===== config.mk =====
export PLATFORM = ihp-sg13g2
export DESIGN_NAME = snes_pad_emulator
export DESIGN_NICKNAME = d
export VERILOG_FILES = /design/src/rtl/snes_pkg.sv /design/src/rtl/snes_sync_edge.sv /design/src/rtl/snes_pad_emulator.sv
export SDC_FILE = /design/constraint.sdc
export NUM_CORES = 1
export LEC_CHECK = 0
export BUFFER_PORTS_ARGS = -buffer_cell sg13g2_buf_4
export CORE_MARGIN = 20
export CORE_UTILIZATION = 39
export DETAILED_ROUTE_END_ITERATION = 16
export PLACE_DENSITY_LB_ADDON = 0.05
export SYNTH_ARGS = -nofsm -noshare
export SYNTH_HDL_FRONTEND = slang
export SYNTH_SLANG_ARGS = --single-unit

===== constraint.sdc =====
create_clock -name clk -period 2.1 [get_ports clk]
set_input_delay 0.21 -clock clk [delete_from_list [all_inputs] [get_ports clk]]
set_output_delay 0.21 -clock clk [all_outputs]
set_load 0.01 [all_outputs]

===== src/rtl/snes_pkg.sv =====
// rtl/snes_pkg.sv - shared SNES pad link definitions
//
// Purpose: constants and types shared by the pad emulator and the pad reader.
//   - snes_state_t : emulator frame state (IDLE / LATCHED / SHIFT / DONE)
//   - BTN_*        : bit positions of each button in the 12-bit buttons vector
//   - SNES_BITS    : number of bits in one serial frame
//   - PAD_ID_TAIL  : wire levels of bits 12..15 (standard pad ID, all high)
//   - wire_word()  : converts pressed=1 buttons to the 16 active-low wire levels
// Ports: none (package).

package snes_pkg;

  localparam int SNES_BITS = 16;

  // Bits 12..15 read back high on a standard pad.
  localparam logic [3:0] PAD_ID_TAIL = 4'b1111;

  localparam int BTN_B      = 0;
  localparam int BTN_Y      = 1;
  localparam int BTN_SELECT = 2;
  localparam int BTN_START  = 3;
  localparam int BTN_UP     = 4;
  localparam int BTN_DOWN   = 5;
  localparam int BTN_LEFT   = 6;
  localparam int BTN_RIGHT  = 7;
  localparam int BTN_A      = 8;
  localparam int BTN_X      = 9;
  localparam int BTN_L      = 10;
  localparam int BTN_R      = 11;

  typedef enum logic [1:0] {
    ST_IDLE    = 2'd0,
    ST_LATCHED = 2'd1,
    ST_SHIFT   = 2'd2,
    ST_DONE    = 2'd3
  } snes_state_t;

  // Wire levels for one frame; bit 0 is the first bit the host reads.
  function automatic logic [SNES_BITS-1:0] wire_word(input logic [11:0] pressed);
    return {PAD_ID_TAIL, ~pressed};
  endfunction

endpackage


===== src/rtl/snes_sync_edge.sv =====
// rtl/snes_sync_edge.sv - multi-stage synchronizer with edge pulses
//
// Purpose: brings an asynchronous level into the clk domain and flags its
// synchronized transitions.
// Ports:
//   clk    in   system clock
//   reset  in   synchronous, active-high
//   d      in   asynchronous input level
//   level  out  synchronized level (STAGES flops after d)
//   rise   out  one-cycle pulse on a synchronized 0->1 transition
//   fall   out  one-cycle pulse on a synchronized 1->0 transition

module snes_sync_edge #(
  parameter int   STAGES    = 2,
  parameter logic RESET_VAL = 1'b0
) (
  input  logic clk,
  input  logic reset,
  input  logic d,
  output logic level,
  output logic rise,
  output logic fall
);

  logic [STAGES-1:0] chain;
  logic              prev;

  // Reset to the line's idle level so leaving reset never fakes an edge.
  always_ff @(posedge clk) begin
    if (reset) begin
      chain <= {STAGES{RESET_VAL}};
      prev  <= RESET_VAL;
    end else begin
      chain <= {chain[STAGES-2:0], d};
      prev  <= chain[STAGES-1];
    end
  end

  assign level = chain[STAGES-1];
  assign rise  = level & ~prev;
  assign fall  = ~level & prev;

endmodule


===== src/rtl/snes_pad_emulator.sv =====
// rtl/snes_pad_emulator.sv - device-side SNES pad serial link
//
// Purpose: answers a host's latch/clock pair and shifts out 16 button bits.
// Ports:
//   clk            in   system clock, 50 MHz
//   reset          in   synchronous, active-high
//   latch_snes     in   host latch, asynchronous
//   clk_snes       in   host serial clock, idles high, asynchronous
//   buttons[11:0]  in   pressed = 1, index order from snes_pkg BTN_*
//   data_out_snes  out  serial data, active-low (0 = pressed)
//   busy           out  high while LATCHED or SHIFT
//   frame_done     out  one-cycle pulse after the 16th bit is shifted
//   bit_count[4:0] out  bits shifted in the current frame, 0..16

module snes_pad_emulator
  import snes_pkg::*;
#(
  parameter int   SYNC_STAGES    = 2,
  parameter int   TIMEOUT_CYCLES = 2000,
  parameter logic TAIL_LEVEL     = 1'b0
) (
  input  logic        clk,
  input  logic        reset,
  input  logic        latch_snes,
  input  logic        clk_snes,
  input  logic [11:0] buttons,
  output logic        data_out_snes,
  output logic        busy,
  output logic        frame_done,
  output logic [4:0]  bit_count
);

  localparam int TW = $clog2(TIMEOUT_CYCLES + 1);

  logic lat_s, lat_rise, lat_fall;
  logic clk_s, clk_rise, clk_fall;
  logic unused_edges;

  snes_sync_edge #(.STAGES(SYNC_STAGES), .RESET_VAL(1'b0)) u_lat_sync (
    .clk   (clk),
    .reset (reset),
    .d     (latch_snes),
    .level (lat_s),
    .rise  (lat_rise),
    .fall  (lat_fall)
  );

  snes_sync_edge #(.STAGES(SYNC_STAGES), .RESET_VAL(1'b1)) u_clk_sync (
    .clk   (clk),
    .reset (reset),
    .d     (clk_snes),
    .level (clk_s),
    .rise  (clk_rise),
    .fall  (clk_fall)
  );

  // The FSM acts on the latch level and clock rises only.
  assign unused_edges = lat_rise | lat_fall | clk_s | clk_fall;

  snes_state_t           state;
  logic [SNES_BITS-1:0]  sr;
  logic [TW-1:0]         tcnt;
  logic [SNES_BITS-1:0]  load_word;
  logic [SNES_BITS-1:0]  shifted;

  assign load_word = wire_word(buttons);
  assign shifted   = {1'b1, sr[SNES_BITS-1:1]};

  // data_out_snes is registered, so each branch drives it from the value sr
  // takes in the same edge (load_word[0] on load, sr[1] on shift).
  always_ff @(posedge clk) begin
    if (reset) begin
      state         <= ST_IDLE;
      sr            <= '1;
      tcnt          <= '0;
      data_out_snes <= 1'b1;
      busy          <= 1'b0;
      frame_done    <= 1'b0;
      bit_count     <= '0;
    end else begin
      frame_done <= 1'b0;
      if (lat_s) begin
        // Latch wins in every state, including over a simultaneous clock rise.
        state         <= ST_LATCHED;
        sr            <= load_word;
        data_out_snes <= load_word[0];
        busy          <= 1'b1;
        bit_count     <= '0;
        tcnt          <= '0;
      end else begin
        unique case (state)
          ST_IDLE: begin
            data_out_snes <= 1'b1;
            busy          <= 1'b0;
            bit_count     <= '0;
          end
          ST_LATCHED: begin
            // Latch just fell: bit 0 already sits on the wire.
            state <= ST_SHIFT;
            tcnt  <= '0;
            busy  <= 1'b1;
          end
          ST_SHIFT: begin
            if (clk_rise) begin
              tcnt      <= '0;
              sr        <= shifted;
              bit_count <= bit_count + 5'd1;
              if (bit_count == 5'(SNES_BITS - 1)) begin
                state         <= ST_DONE;
                frame_done    <= 1'b1;
                busy          <= 1'b0;
                data_out_snes <= TAIL_LEVEL;
              end else begin
                data_out_snes <= sr[1];
              end
            end else if (tcnt == TW'(TIMEOUT_CYCLES - 1)) begin
              // Host went quiet mid-frame: drop it without frame_done.
              state         <= ST_IDLE;
              tcnt          <= '0;
              busy          <= 1'b0;
              bit_count     <= '0;
              data_out_snes <= 1'b1;
            end else begin
              tcnt <= tcnt + TW'(1);
            end
          end
          ST_DONE: begin
            data_out_snes <= TAIL_LEVEL;
            busy          <= 1'b0;
          end
        endcase
      end
    end
  end

endmodule


Yosys cells after proc, flatten, opt, wreduce, memory -nomap -nowiden
Index checks and enable logic that the tools add are counted.

operators by class
  add/sub/neg operators = 2
  eq/ne operators = 9
  muxes and demuxes = 25
  bitwise logic cells = 5
  reductions and logical operators = 16

operator list
  operator                                               count
  2-to-1 mux 12 bit                                      3
  2-to-1 mux 11 bit                                      2
  case mux 11 bit (2 select lines)                       1
  inverter 12 bit                                        1
  adder 11 x 1 -> 11 bit, second input constant          1
  equality test 11 bit, second input constant            1
  2-to-1 mux 1 bit                                       10
  2-to-1 mux 5 bit                                       2
  case mux 5 bit (2 select lines)                        1
  inequality test 4 x 3 -> 1 bit, second input constant  2
  AND reduction 2 bit                                    4
  nonzero test 2 bit                                     4
  2-to-1 mux 2 bit                                       3
  inequality test 3 bit, second input constant           2
  case mux 1 bit (3 select lines)                        2
  AND reduction 3 bit                                    2
  adder 5 x 1 -> 5 bit, second input constant            1
  equality test 5 x 4 -> 1 bit, second input constant    1
  equality test 2 bit, second input constant             2
  case mux 2 bit (2 select lines)                        1
  nonzero test 4 bit                                     1
  OR reduction 2 bit                                     2
  OR reduction 4 bit                                     1
  inverter 1 bit                                         3
  4 further kinds                                        4

word-level totals
  register bits after elaboration = 38
  input bits = 16
  output and inout bits = 8
  logic and storage cells = 68

Logic depth before layout (Yosys ltp)
Gate-level depths: netlist (run 1).

  depth in word-level cells = 5
  mapped depth = 6
  mapped depth without buffers = 4

Modules after synthesis
Synthesis (run 1) repeated with hierarchy kept, for this count alone.

second synthesis, totals
  cells, all modules = 198
  area total of the unflattened synthesis = 3411.0 µm²

modules (own cells, without submodules)
  module                        times used  cells an instance  area each (µm²)  seq. area each (µm²)
  snes_pad_emulator             1           180                3000.9           1567.6
  snes_sync_edge at u_lat_sync  1           9                  210.5            147.0
  snes_sync_edge at u_clk_sync  1           9                  199.6            147.0

Least setup slack after synthesis (run 1)
OpenSTA, ideal clock, no wires.

  path kind = register to register
  from = register tcnt[0]
  to = register busy
  library setup time = 0.124 ns
  arrival = 0.812 ns
  required time = 1.976 ns
  setup slack = 1.164 ns
  stages on the path, launching flop included = 5
  buffers on the path = 0
  clock period less this slack = 0.936 ns
  cells stage by stage = dfrbpq_1 -> and3_2 -> nand4_1 -> a221oi_1 -> nor3_1

on the way
  longest elaborated chain between the ends = 3

RTL lines
  item                                             RTL line                  text
  start: declaration                               snes_pad_emulator.sv:62   logic [TW-1:0] tcnt;
  start signal: assignment                         snes_pad_emulator.sv:124  tcnt <= tcnt + TW'(1);
  equality test 11 bit                             snes_pad_emulator.sv:116  end else if (tcnt == TW'(TIMEOUT_CYCLES - 1)) begin
  inequality test 4 x 3 -> 1 bit (no source line)  --
  AND reduction 2 bit (no source line)             --
  end signal: assignment                           snes_pad_emulator.sv:111  busy <= 1'b0;
  end signal: assignment                           snes_pad_emulator.sv:120  busy <= 1'b0;
  end signal: assignment                           snes_pad_emulator.sv:129  busy <= 1'b0;
  end: declaration                                 snes_pad_emulator.sv:28   output logic busy,

Every way passes these cells.
A chain may end at the register's enable or synchronous reset.

Worst setup path after layout (run 1)
  from = register state[0]
  to = register tcnt[2]

on the way
  longest elaborated chain between the ends = 2
  elaborated cells on any way between the ends = 4
  those cells by class = eq/ne (2); mux (1); reduce/logical (1)

RTL lines
  item                                                                    RTL line                 text
  start: declaration                                                      snes_pad_emulator.sv:60  snes_state_t state;
  start signal: assignment                                                snes_pad_emulator.sv:73  state <= ST_IDLE;
  start signal: assignment                                                snes_pad_emulator.sv:84  state <= ST_LATCHED;
  start signal: assignment                                                snes_pad_emulator.sv:99  state <= ST_SHIFT;
  equality test 2 bit or equality test 2 x 1 -> 1 bit (tied branches)     snes_pad_emulator.sv:91  unique case (state)
  case mux 11 bit (2 select lines) or nonzero test 2 bit (tied branches)  --

Several ways; a longest one is shown, not always the timed one.

==> results of run 1 <==
placed cells by master (no fill, tap or decap), drive strengths merged:
master	synthesis	layout
a21oi	22	22
a221oi	6	6
a22oi	3	3
and2	11	11
and3	5	5
and4	2	2
buf	14	48
dfrbpq	37	37
inv	18	21
nand2	8	8
nand2b	4	4
nand3	14	14
nand3b	2	2
nand4	4	4
nor2	8	8
nor2b	8	8
nor3	16	16
nor4	6	6
o21ai	24	24
or2	5	5
or3	1	1
tiehi	1	37
xnor2	8	8
xor2	1	1
cell usage after synthesis (3+ instances only):
cell	instances
or2_1	5
inv_1	18
nand2_1	8
nand4_1	4
nor2b_2	3
a22oi_1	3
buf_1	4
nor2_1	6
a21oi_1	21
and3_1	4
nand3_1	14
dfrbpq_1	37
xnor2_1	8
and2_1	11
nor3_1	16
nand2b_1	3
o21ai_1	24
nor4_1	6
buf_2	8
nor2b_1	5
a221oi_1	6
power breakdown:
| group | total, mW | internal (mW) | switching, mW |
|---|---|---|---|
| sequential | 0.936 | 0.932 | 0.00465 |
| combinational | 0.0690 | 0.0295 | 0.0395 |
| clock | 0.321 | 0.161 | 0.159 |
critical path: stages (launching register included):
cell	delay, ns
dfrbpq_1	0.23
buf_1	0.20
xnor2_1	0.17
buf_1	0.17
nand3b_1	0.15
xor2_1	0.12
nor4_1	0.12
flip-flops by register name, indices dropped and copies added (netlist names):
| name | cells |
|---|---|
| sr | 11 |
| tcnt | 11 |
| bit_count | 5 |
| state | 2 |
| u_clk_sync.chain | 2 |
| u_lat_sync.chain | 2 |
| busy | 1 |
| data_out_snes | 1 |
| frame_done | 1 |
| u_clk_sync.prev | 1 |
area by class of cell:
type	instances	area (µm²)
clock buffer	9	131
timing repair buffer	39	450
multi-input combinational	158	1580
sequential	37	1810
tie	37	269
inverter	18	98.0
fill	519	4350
clock inverter	3	16.3
metrics by stage:
stage          instance area [µm²]  std cells  hold slack (ns)
6_report                      4350        301            0.112
5_1_grt                       4350        301           0.0956
4_1_cts                       4350        301            0.104
3_5_place_dp                  4210        289            0.253
3_3_place_gp                  4210        289            0.249
2_1_floorplan                 3890        264            0.246
routing by layer:
metal	global-route usage	up-vias	share of wire
Metal4	0	0	0.017
Metal2	0.112	724	0.48
Metal3	0.0904	19	0.50
Metal5	0	-	0
Metal1	-	932	-
worst paths after layout:
| kind | slack [ns] | start | end |
|---|---|---|---|
| worst max-delay path | 0.81 | state[0] | tcnt[2] |
| worst min-delay path | 0.11 | reset | u_lat_sync.chain[0] |
| worst min register to register | 0.26 | u_lat_sync.chain[0] | u_lat_sync.chain[1] |
| worst max register to register | 0.81 | state[0] | tcnt[2] |
logic make-up after synthesis:
family                 synth area share
other                           0.00200
AO/OA/AOI/OAI                     0.150
flip-flops                        0.500
AND/OR/NAND/NOR                   0.250
XOR/XNOR                         0.0360
buffers and inverters            0.0630
==> flow_summary.toml, run 1 <==
[status]
status = "complete, no violations"

[setup_path]
critPathMaxFanout = 8
crit_arrival_ns = 1.37
r2r_cells = 6
critPathKind = "flop to flop"
startpoint_type = "flop"
end_kind = "flop"
cp_data_required_time_ns = 2.18

[logic_synthesis]
ys.flop_type = "dfrbpq_1"
yosysSeqAreaShare = 0.500
ys_ff_latch = 37
synth_warnings = 1
synthCells = 228
synth_area_leaders = "dfrbpq_1, o21ai_1, a21oi_1, nor3_1, nand3_1"
netlist_area_um2 = 3630
synth.distinct_cells = 31
yosys.area.top_type = "dfrbpq_1"
syn_area_per_cell_um2 = 15.9
synth_top_area_frac = 0.500

[cts]
numCtsBuffers = 9
clkLatencyLatePin_ns = 0.22
cts.sinks = 37
post_cts_resized = 0
cts_tree = "done"
postCtsSetupBuffers = 0
holdBufCountCts = 0
clk_pin_slew_worst_paths_ns = 0.04
clockBufferDepth = 2
root_buffer = "buf_4"
h-tree-depth = 3

[job]
maxCapViolCount = 0

[route]
drt_iter0_markers = 44
drc = 0
drt-total-wl_um = 6280
vias = 1675
wl_per_cell_um = 20.9
wl_metal4_um = 105
metal2_length_um = 3030
ant_nets = 0
viasPerCell = 5.56
dr.pass1.iters = 4
wl_metal3_um = 3150

[floorplan]
taps = 0
die_y_um = 136
initial_core_util = 0.416
row_count = 24
coreArea_um2 = 8710
pin_count = 24
die_area_um2 = 18600
die_w_um = 136

[hold_path]
hold_depth = 2
worstHoldPathType = "input port to flop"

[cells_and_area]
finish.net_count = 316
antennaDiodeCount = 0
final_core_util = 0.500
layout-drive-gt1-share = 0.133
area_growth_syn_to_layout_pct = 20.1

[global_routing]
grt_pass1_wl_um = 10200
grt_max_degree = 9
grt_pass1_vias = 1776
overflow = 0
antenna_found_initial = 0
groute.usage.overall = 0.0501

[timing]
fin_ws_ns = 0.807
setup_viol_count_final = 0
rsz0062_at_grt = "no"
setup_tns_ns = 0
worst_pin_slew_ns = 0.370
fmax_mhz = 773
hold_violations = 0
fin_crit_ns = 1.29
fanout_violations = 0
drv_slew = 0
period_share = 0.616
clock_skew_ns = 0.00378
slew_headroom = 0.852

[pwr]
power.density_nw_per_um2 = 305
power_mw = 1.33
cellLeakagePower_nw = 290
ir_drop_mv = 2.43

[placed_design]
portBuffers = 23
gp_congestion = 0.484
dp_hpwl_um = 4850
dpl_worst_slack_ns = 0.840
No activity file was read; power rests on OpenSTA's default activity.
==> run 2: changes to the inputs <==
ABC_AREA = 1   (was unset)
clock period = 1.29 ns   (was 2.1 ns; I/O delays follow)
==> flow_summary.toml, run 2 <==
[status]
status = "complete, no violations"

[placed_design]
portBuffers = 23
dpl_worst_slack_ns = 0.199
dp_hpwl_um = 4220
gp_congestion = 0.491
placed_cells = 286

[route]
ant_nets = 0
wl_per_cell_um = 18.1
dr.pass1.iters = 4
drt-total-wl_um = 5410
viasPerCell = 5.05
drc = 0
drt_iter0_markers = 58
vias = 1506

[logic_synthesis]
synth_area_leaders = "dfrbpq_1, nand2_1, nor2_1, o21ai_1, a22oi_1"
synth_simple_gate_area_share = 0.278
synthTopCellsByCount = "nand2_1, dfrbpq_1, nor2_1"
synth.area.mux_share = 0
yosys.area.top_type = "dfrbpq_1"
synth_comb_area_leader = "simple AND/OR/NAND/NOR gates"
ys.flop_type = "dfrbpq_1"
synth.distinct_cells = 25
syn_area_per_cell_um2 = 15.2
synth_warnings = 1
synth_xor_area_frac = 0.00866
netlist_area_um2 = 3350
yosysMostFrequentCell = "nand2_1"
yosysSeqAreaShare = 0.541
synthCells = 220
ys_ff_latch = 37
synth_top_area_frac = 0.541
synth_compound_area_frac = 0.118

[floorplan]
row_count = 23
taps = 0
pin_count = 24
die_y_um = 133
coreArea_um2 = 8010
die_area_um2 = 17600
initial_core_util = 0.418
die_w_um = 133

[timing]
fmax_mhz = 888
finalHoldWorstSlack_ns = 0.0438
drv_slew = 0
slew_headroom = 0.930
hold_violations = 0
setup_tns_ns = 0
fin_crit_ns = 1.13
period_share = 0.873
clock_skew_ns = 0.00389
rsz0062_at_grt = "no"
setup_viol_count_final = 0
fanout_violations = 0
worst_pin_slew_ns = 0.177
fin_ws_ns = 0.163

[setup_path]
max_stage_delay_ns = 0.22
critPathMaxFanout = 5
end_kind = "flop"
cp_slowest_cell = "dfrbpq_1"
cp_data_required_time_ns = 1.40
reg2reg_from = "tcnt[0]"
crit_arrival_ns = 1.23
cpMostUsedCell = "nor2_2"
startpoint_type = "flop"
critical_path.startpoint = "tcnt[0]"
cp_cell_sequence = "nand2_2 > nor2_2 > nand2_2 > nor2_2 > nand2b_2 > nor2_2 > nand2_2 > nand2_1 > nand2_1 > nor2_2"
critPathKind = "flop to flop"

[cells_and_area]
top_regs = "sr (11), tcnt (11), bit_count (5)"
final_cell_mix = "nand2_1, dfrbpq_1, tiehi"
stdcell_count = 298
layout_commonest_cell = "nand2_1"
fillers = 499
antennaDiodeCount = 0
finish.net_count = 313
area_growth_syn_to_layout_pct = 23.5
layout-drive-gt1-share = 0.171

[job]
maxCapViolCount = 0

[pwr]
cellLeakagePower_nw = 254
ir_drop_mv = 4.47
power.density_nw_per_um2 = 621

[hold_path]
worstHoldPathType = "input port to flop"
hold_start = "reset"

[cts]
clk_pin_slew_worst_paths_ns = 0.04
holdBufCountCts = 0
h-tree-depth = 3
cts_tree = "done"
clockBufferDepth = 2
clkLatencyLatePin_ns = 0.23
numCtsBuffers = 9
postCtsSetupBuffers = 0
post_cts_resized = 0
cts.sinks = 37
root_buffer = "buf_4"

[global_routing]
grt_pass1_wl_um = 8970
grt_pass1_vias = 1549
overflow = 0
grt_max_degree = 9
groute.usage.overall = 0.0465
antenna_found_initial = 0
run 2: routing by layer:
layer	track usage	wire length, µm	share of wire	vias to the layer above
Metal5	0	0	0	-
Metal4	0	42	0.0078	0
Metal3	0.0732	2470	0.46	14
Metal2	0.118	2890	0.54	632
Metal1	-	-	-	860
run 2: power breakdown:
part | switching, mW | internal (mW)
clock | 0.269 | 0.262
sequential | 0.0352 | 1.59
combinational | 0.266 | 0.154
run 2: metrics by stage:
stage               power, mW  instance area (µm²)   util
floorplan                1.92                 3610      -
global placement         2.06                 3990  0.498
detailed placement       2.06                 3990  0.498
CTS                      2.60                 4140  0.517
global route             2.70                 4140  0.517
finish                   2.57                 4140  0.517
run 2: worst paths after layout:
kind | end | slack [ns] | depth (start not counted)
worst max-delay path | tcnt[10] | 0.16 | 10
worst max register to register | tcnt[10] | 0.16 | 10
worst min-delay path | u_lat_sync.chain[1] | 0.04 | 2
worst min register to register | u_lat_sync.chain[1] | 0.26 | 1
run 2: worst max-delay path, delay by kind of cell, from the launching register on:
kind | cells | cell delay (ns)
flops | 1 | 0.22
simple gates | 10 | 0.79
run 2: cell type report:
cell class / instances / area [µm²] / area share
tie: 37 / 269 / 0.0649
inverter: 22 / 125 / 0.0302
clock inverter: 3 / 16.3 / 0.00394
timing repair buffer: 36 / 428 / 0.103
multi-input combinational: 154 / 1360 / 0.328
sequential: 37 / 1810 / 0.438
clock buffer: 9 / 131 / 0.0316
run 2: logic make-up (layout without fill, tap and decap cells):
| logic type | count (synthesis) | after routing |
|---|---|---|
| XOR/XNOR | 2 | 2 |
| AO/OA/AOI/OAI | 40 | 40 |
| flip-flops | 37 | 37 |
| other | 1 | 37 |
| buffers and inverters | 28 | 70 |
| AND/OR/NAND/NOR | 112 | 112 |
==> run 3: changes to the inputs <==
==> constraint.sdc (replaced) <==
create_clock -name clk -period 1.29 [get_ports clk]
set_input_delay 0.258 -clock clk [delete_from_list [all_inputs] [get_ports clk]]
set_output_delay 0.258 -clock clk [all_outputs]
set_load 0.01 [all_outputs]
==> flow_summary.toml, run 3 (synthesized netlist as in run 2, its figures left out) <==
[setup_path]
critPathMaxFanout = 6
critPathKind = "flop to flop"
cpMostUsedCell = "buf_1"
crit_arrival_ns = 1.20
crit_family = "buffers and inverters"
cp_data_required_time_ns = 1.40
path_buf_inv = 3
end_kind = "flop"
cp_cell_sequence = "inv_4 > nand2_2 > nor3_2 > buf_1 > buf_1 > a22oi_1 > o21ai_1 > nand2_1"
max_stage_delay_ns = 0.21
startpoint_type = "flop"
cp_slowest_cell = "dfrbpq_1"

[status]
status = "complete, no violations"

[job]
maxCapViolCount = 0

[cells_and_area]
layout-drive-gt1-share = 0.173
stdcell_area_um2 = 4170
fillers = 482
final_cell_mix = "nand2_1, dfrbpq_1, tiehi"
area_growth_syn_to_layout_pct = 24.4
multi_input_area_um2 = 1360
stdcell_count = 300
antennaDiodeCount = 0
layout_commonest_cell = "nand2_1"
top_regs = "sr (11), tcnt (11), bit_count (5)"
register_area_um2 = 1810
finish.net_count = 315

[cts]
root_buffer = "buf_4"
h-tree-depth = 3
post_cts_resized = 0
holdBufCountCts = 0
cts.sinks = 37
postCtsSetupBuffers = 0
cts_tree = "done"
clockBufferDepth = 2
numCtsBuffers = 9
clk_pin_slew_worst_paths_ns = 0.04
clkLatencyLatePin_ns = 0.23

[timing]
period_share = 0.849
hold_violations = 0
setup_tns_ns = 0
rsz0062_at_grt = "no"
fin_crit_ns = 1.09
fanout_violations = 0
drv_slew = 0
finalHoldWorstSlack_ns = 0.169
slew_headroom = 0.923
clock_skew_ns = 0.00342
fin_ws_ns = 0.195
worst_pin_slew_ns = 0.194
fmax_mhz = 913
setup_viol_count_final = 0

[floorplan]
die_w_um = 133
die_area_um2 = 17600
row_count = 23
taps = 0
coreArea_um2 = 8010
pin_count = 24
die_y_um = 133
initial_core_util = 0.418

[global_routing]
grt_max_degree = 9
antenna_found_initial = 0
overflow = 0
grt_pass1_wl_um = 8530
grt_pass1_vias = 1550
groute.usage.overall = 0.0447

[placed_design]
dp_hpwl_um = 4150
placed_cells = 288
gp_congestion = 0.492
dpl_worst_slack_ns = 0.193
portBuffers = 23
place_area_um2 = 4020

[pwr]
power.density_nw_per_um2 = 615
ir_drop_mv = 3.23
cellLeakagePower_nw = 256

[route]
wl_metal3_um = 2470
drt_iter0_markers = 34
viasPerCell = 4.92
vias = 1477
wl_per_cell_um = 17.8
wl_metal4_um = 73
drc = 0
drt-total-wl_um = 5330
ant_nets = 0
metal2_length_um = 2790
dr.pass1.iters = 4

[hold_path]
worstHoldPathType = "input port to flop"
## run 3: cell type report
type | instances | share of cell area
sequential | 37 | 0.435
multi-input combinational | 154 | 0.326
timing repair buffer | 38 | 0.110
tie | 37 | 0.0644
clock buffer | 9 | 0.0313
inverter | 22 | 0.0300
clock inverter | 3 | 0.00391
## run 3: metrics by stage
step,total power [mW],util
3_3_place_gp,2.06,0.502
2_1_floorplan,1.92,-
3_5_place_dp,2.06,0.502
6_report,2.56,0.521
4_1_cts,2.60,0.521
5_1_grt,2.69,0.521
## run 3: path summary, 6_finish.rpt
kind                       startpoint             endpoint  slack (ns)  depth (start not counted)
setup reg to reg             state[0]                sr[6]        0.20                          8
setup / recovery             state[0]                sr[6]        0.20                          8
hold reg to reg   u_lat_sync.chain[0]  u_lat_sync.chain[1]        0.26                          1
hold / removal                  reset                 busy        0.17                          2
## run 3: where the power goes
group / total [mW] / switching, mW / internal, mW
clock: 0.528 / 0.266 / 0.262
sequential: 1.62 / 0.0335 / 1.59
combinational: 0.416 / 0.259 / 0.157
total: 2.56 / 0.559 / 2.01
## run 3: routing by layer
metal | up-vias | share of wire | GRT usage
Metal4 | 0 | 0.014 | 0
Metal1 | 862 | - | -
Metal2 | 606 | 0.52 | 0.107
Metal3 | 9 | 0.46 | 0.0756
Metal5 | - | 0 | 0
## run 3: worst reg2reg max path: cells and delay by family (launching register included)
family	cells	stage delay, ns
AO/OA/AOI/OAI	2	0.13
buffers and inverters	3	0.36
flip-flops	1	0.21
AND/OR/NAND/NOR	3	0.29
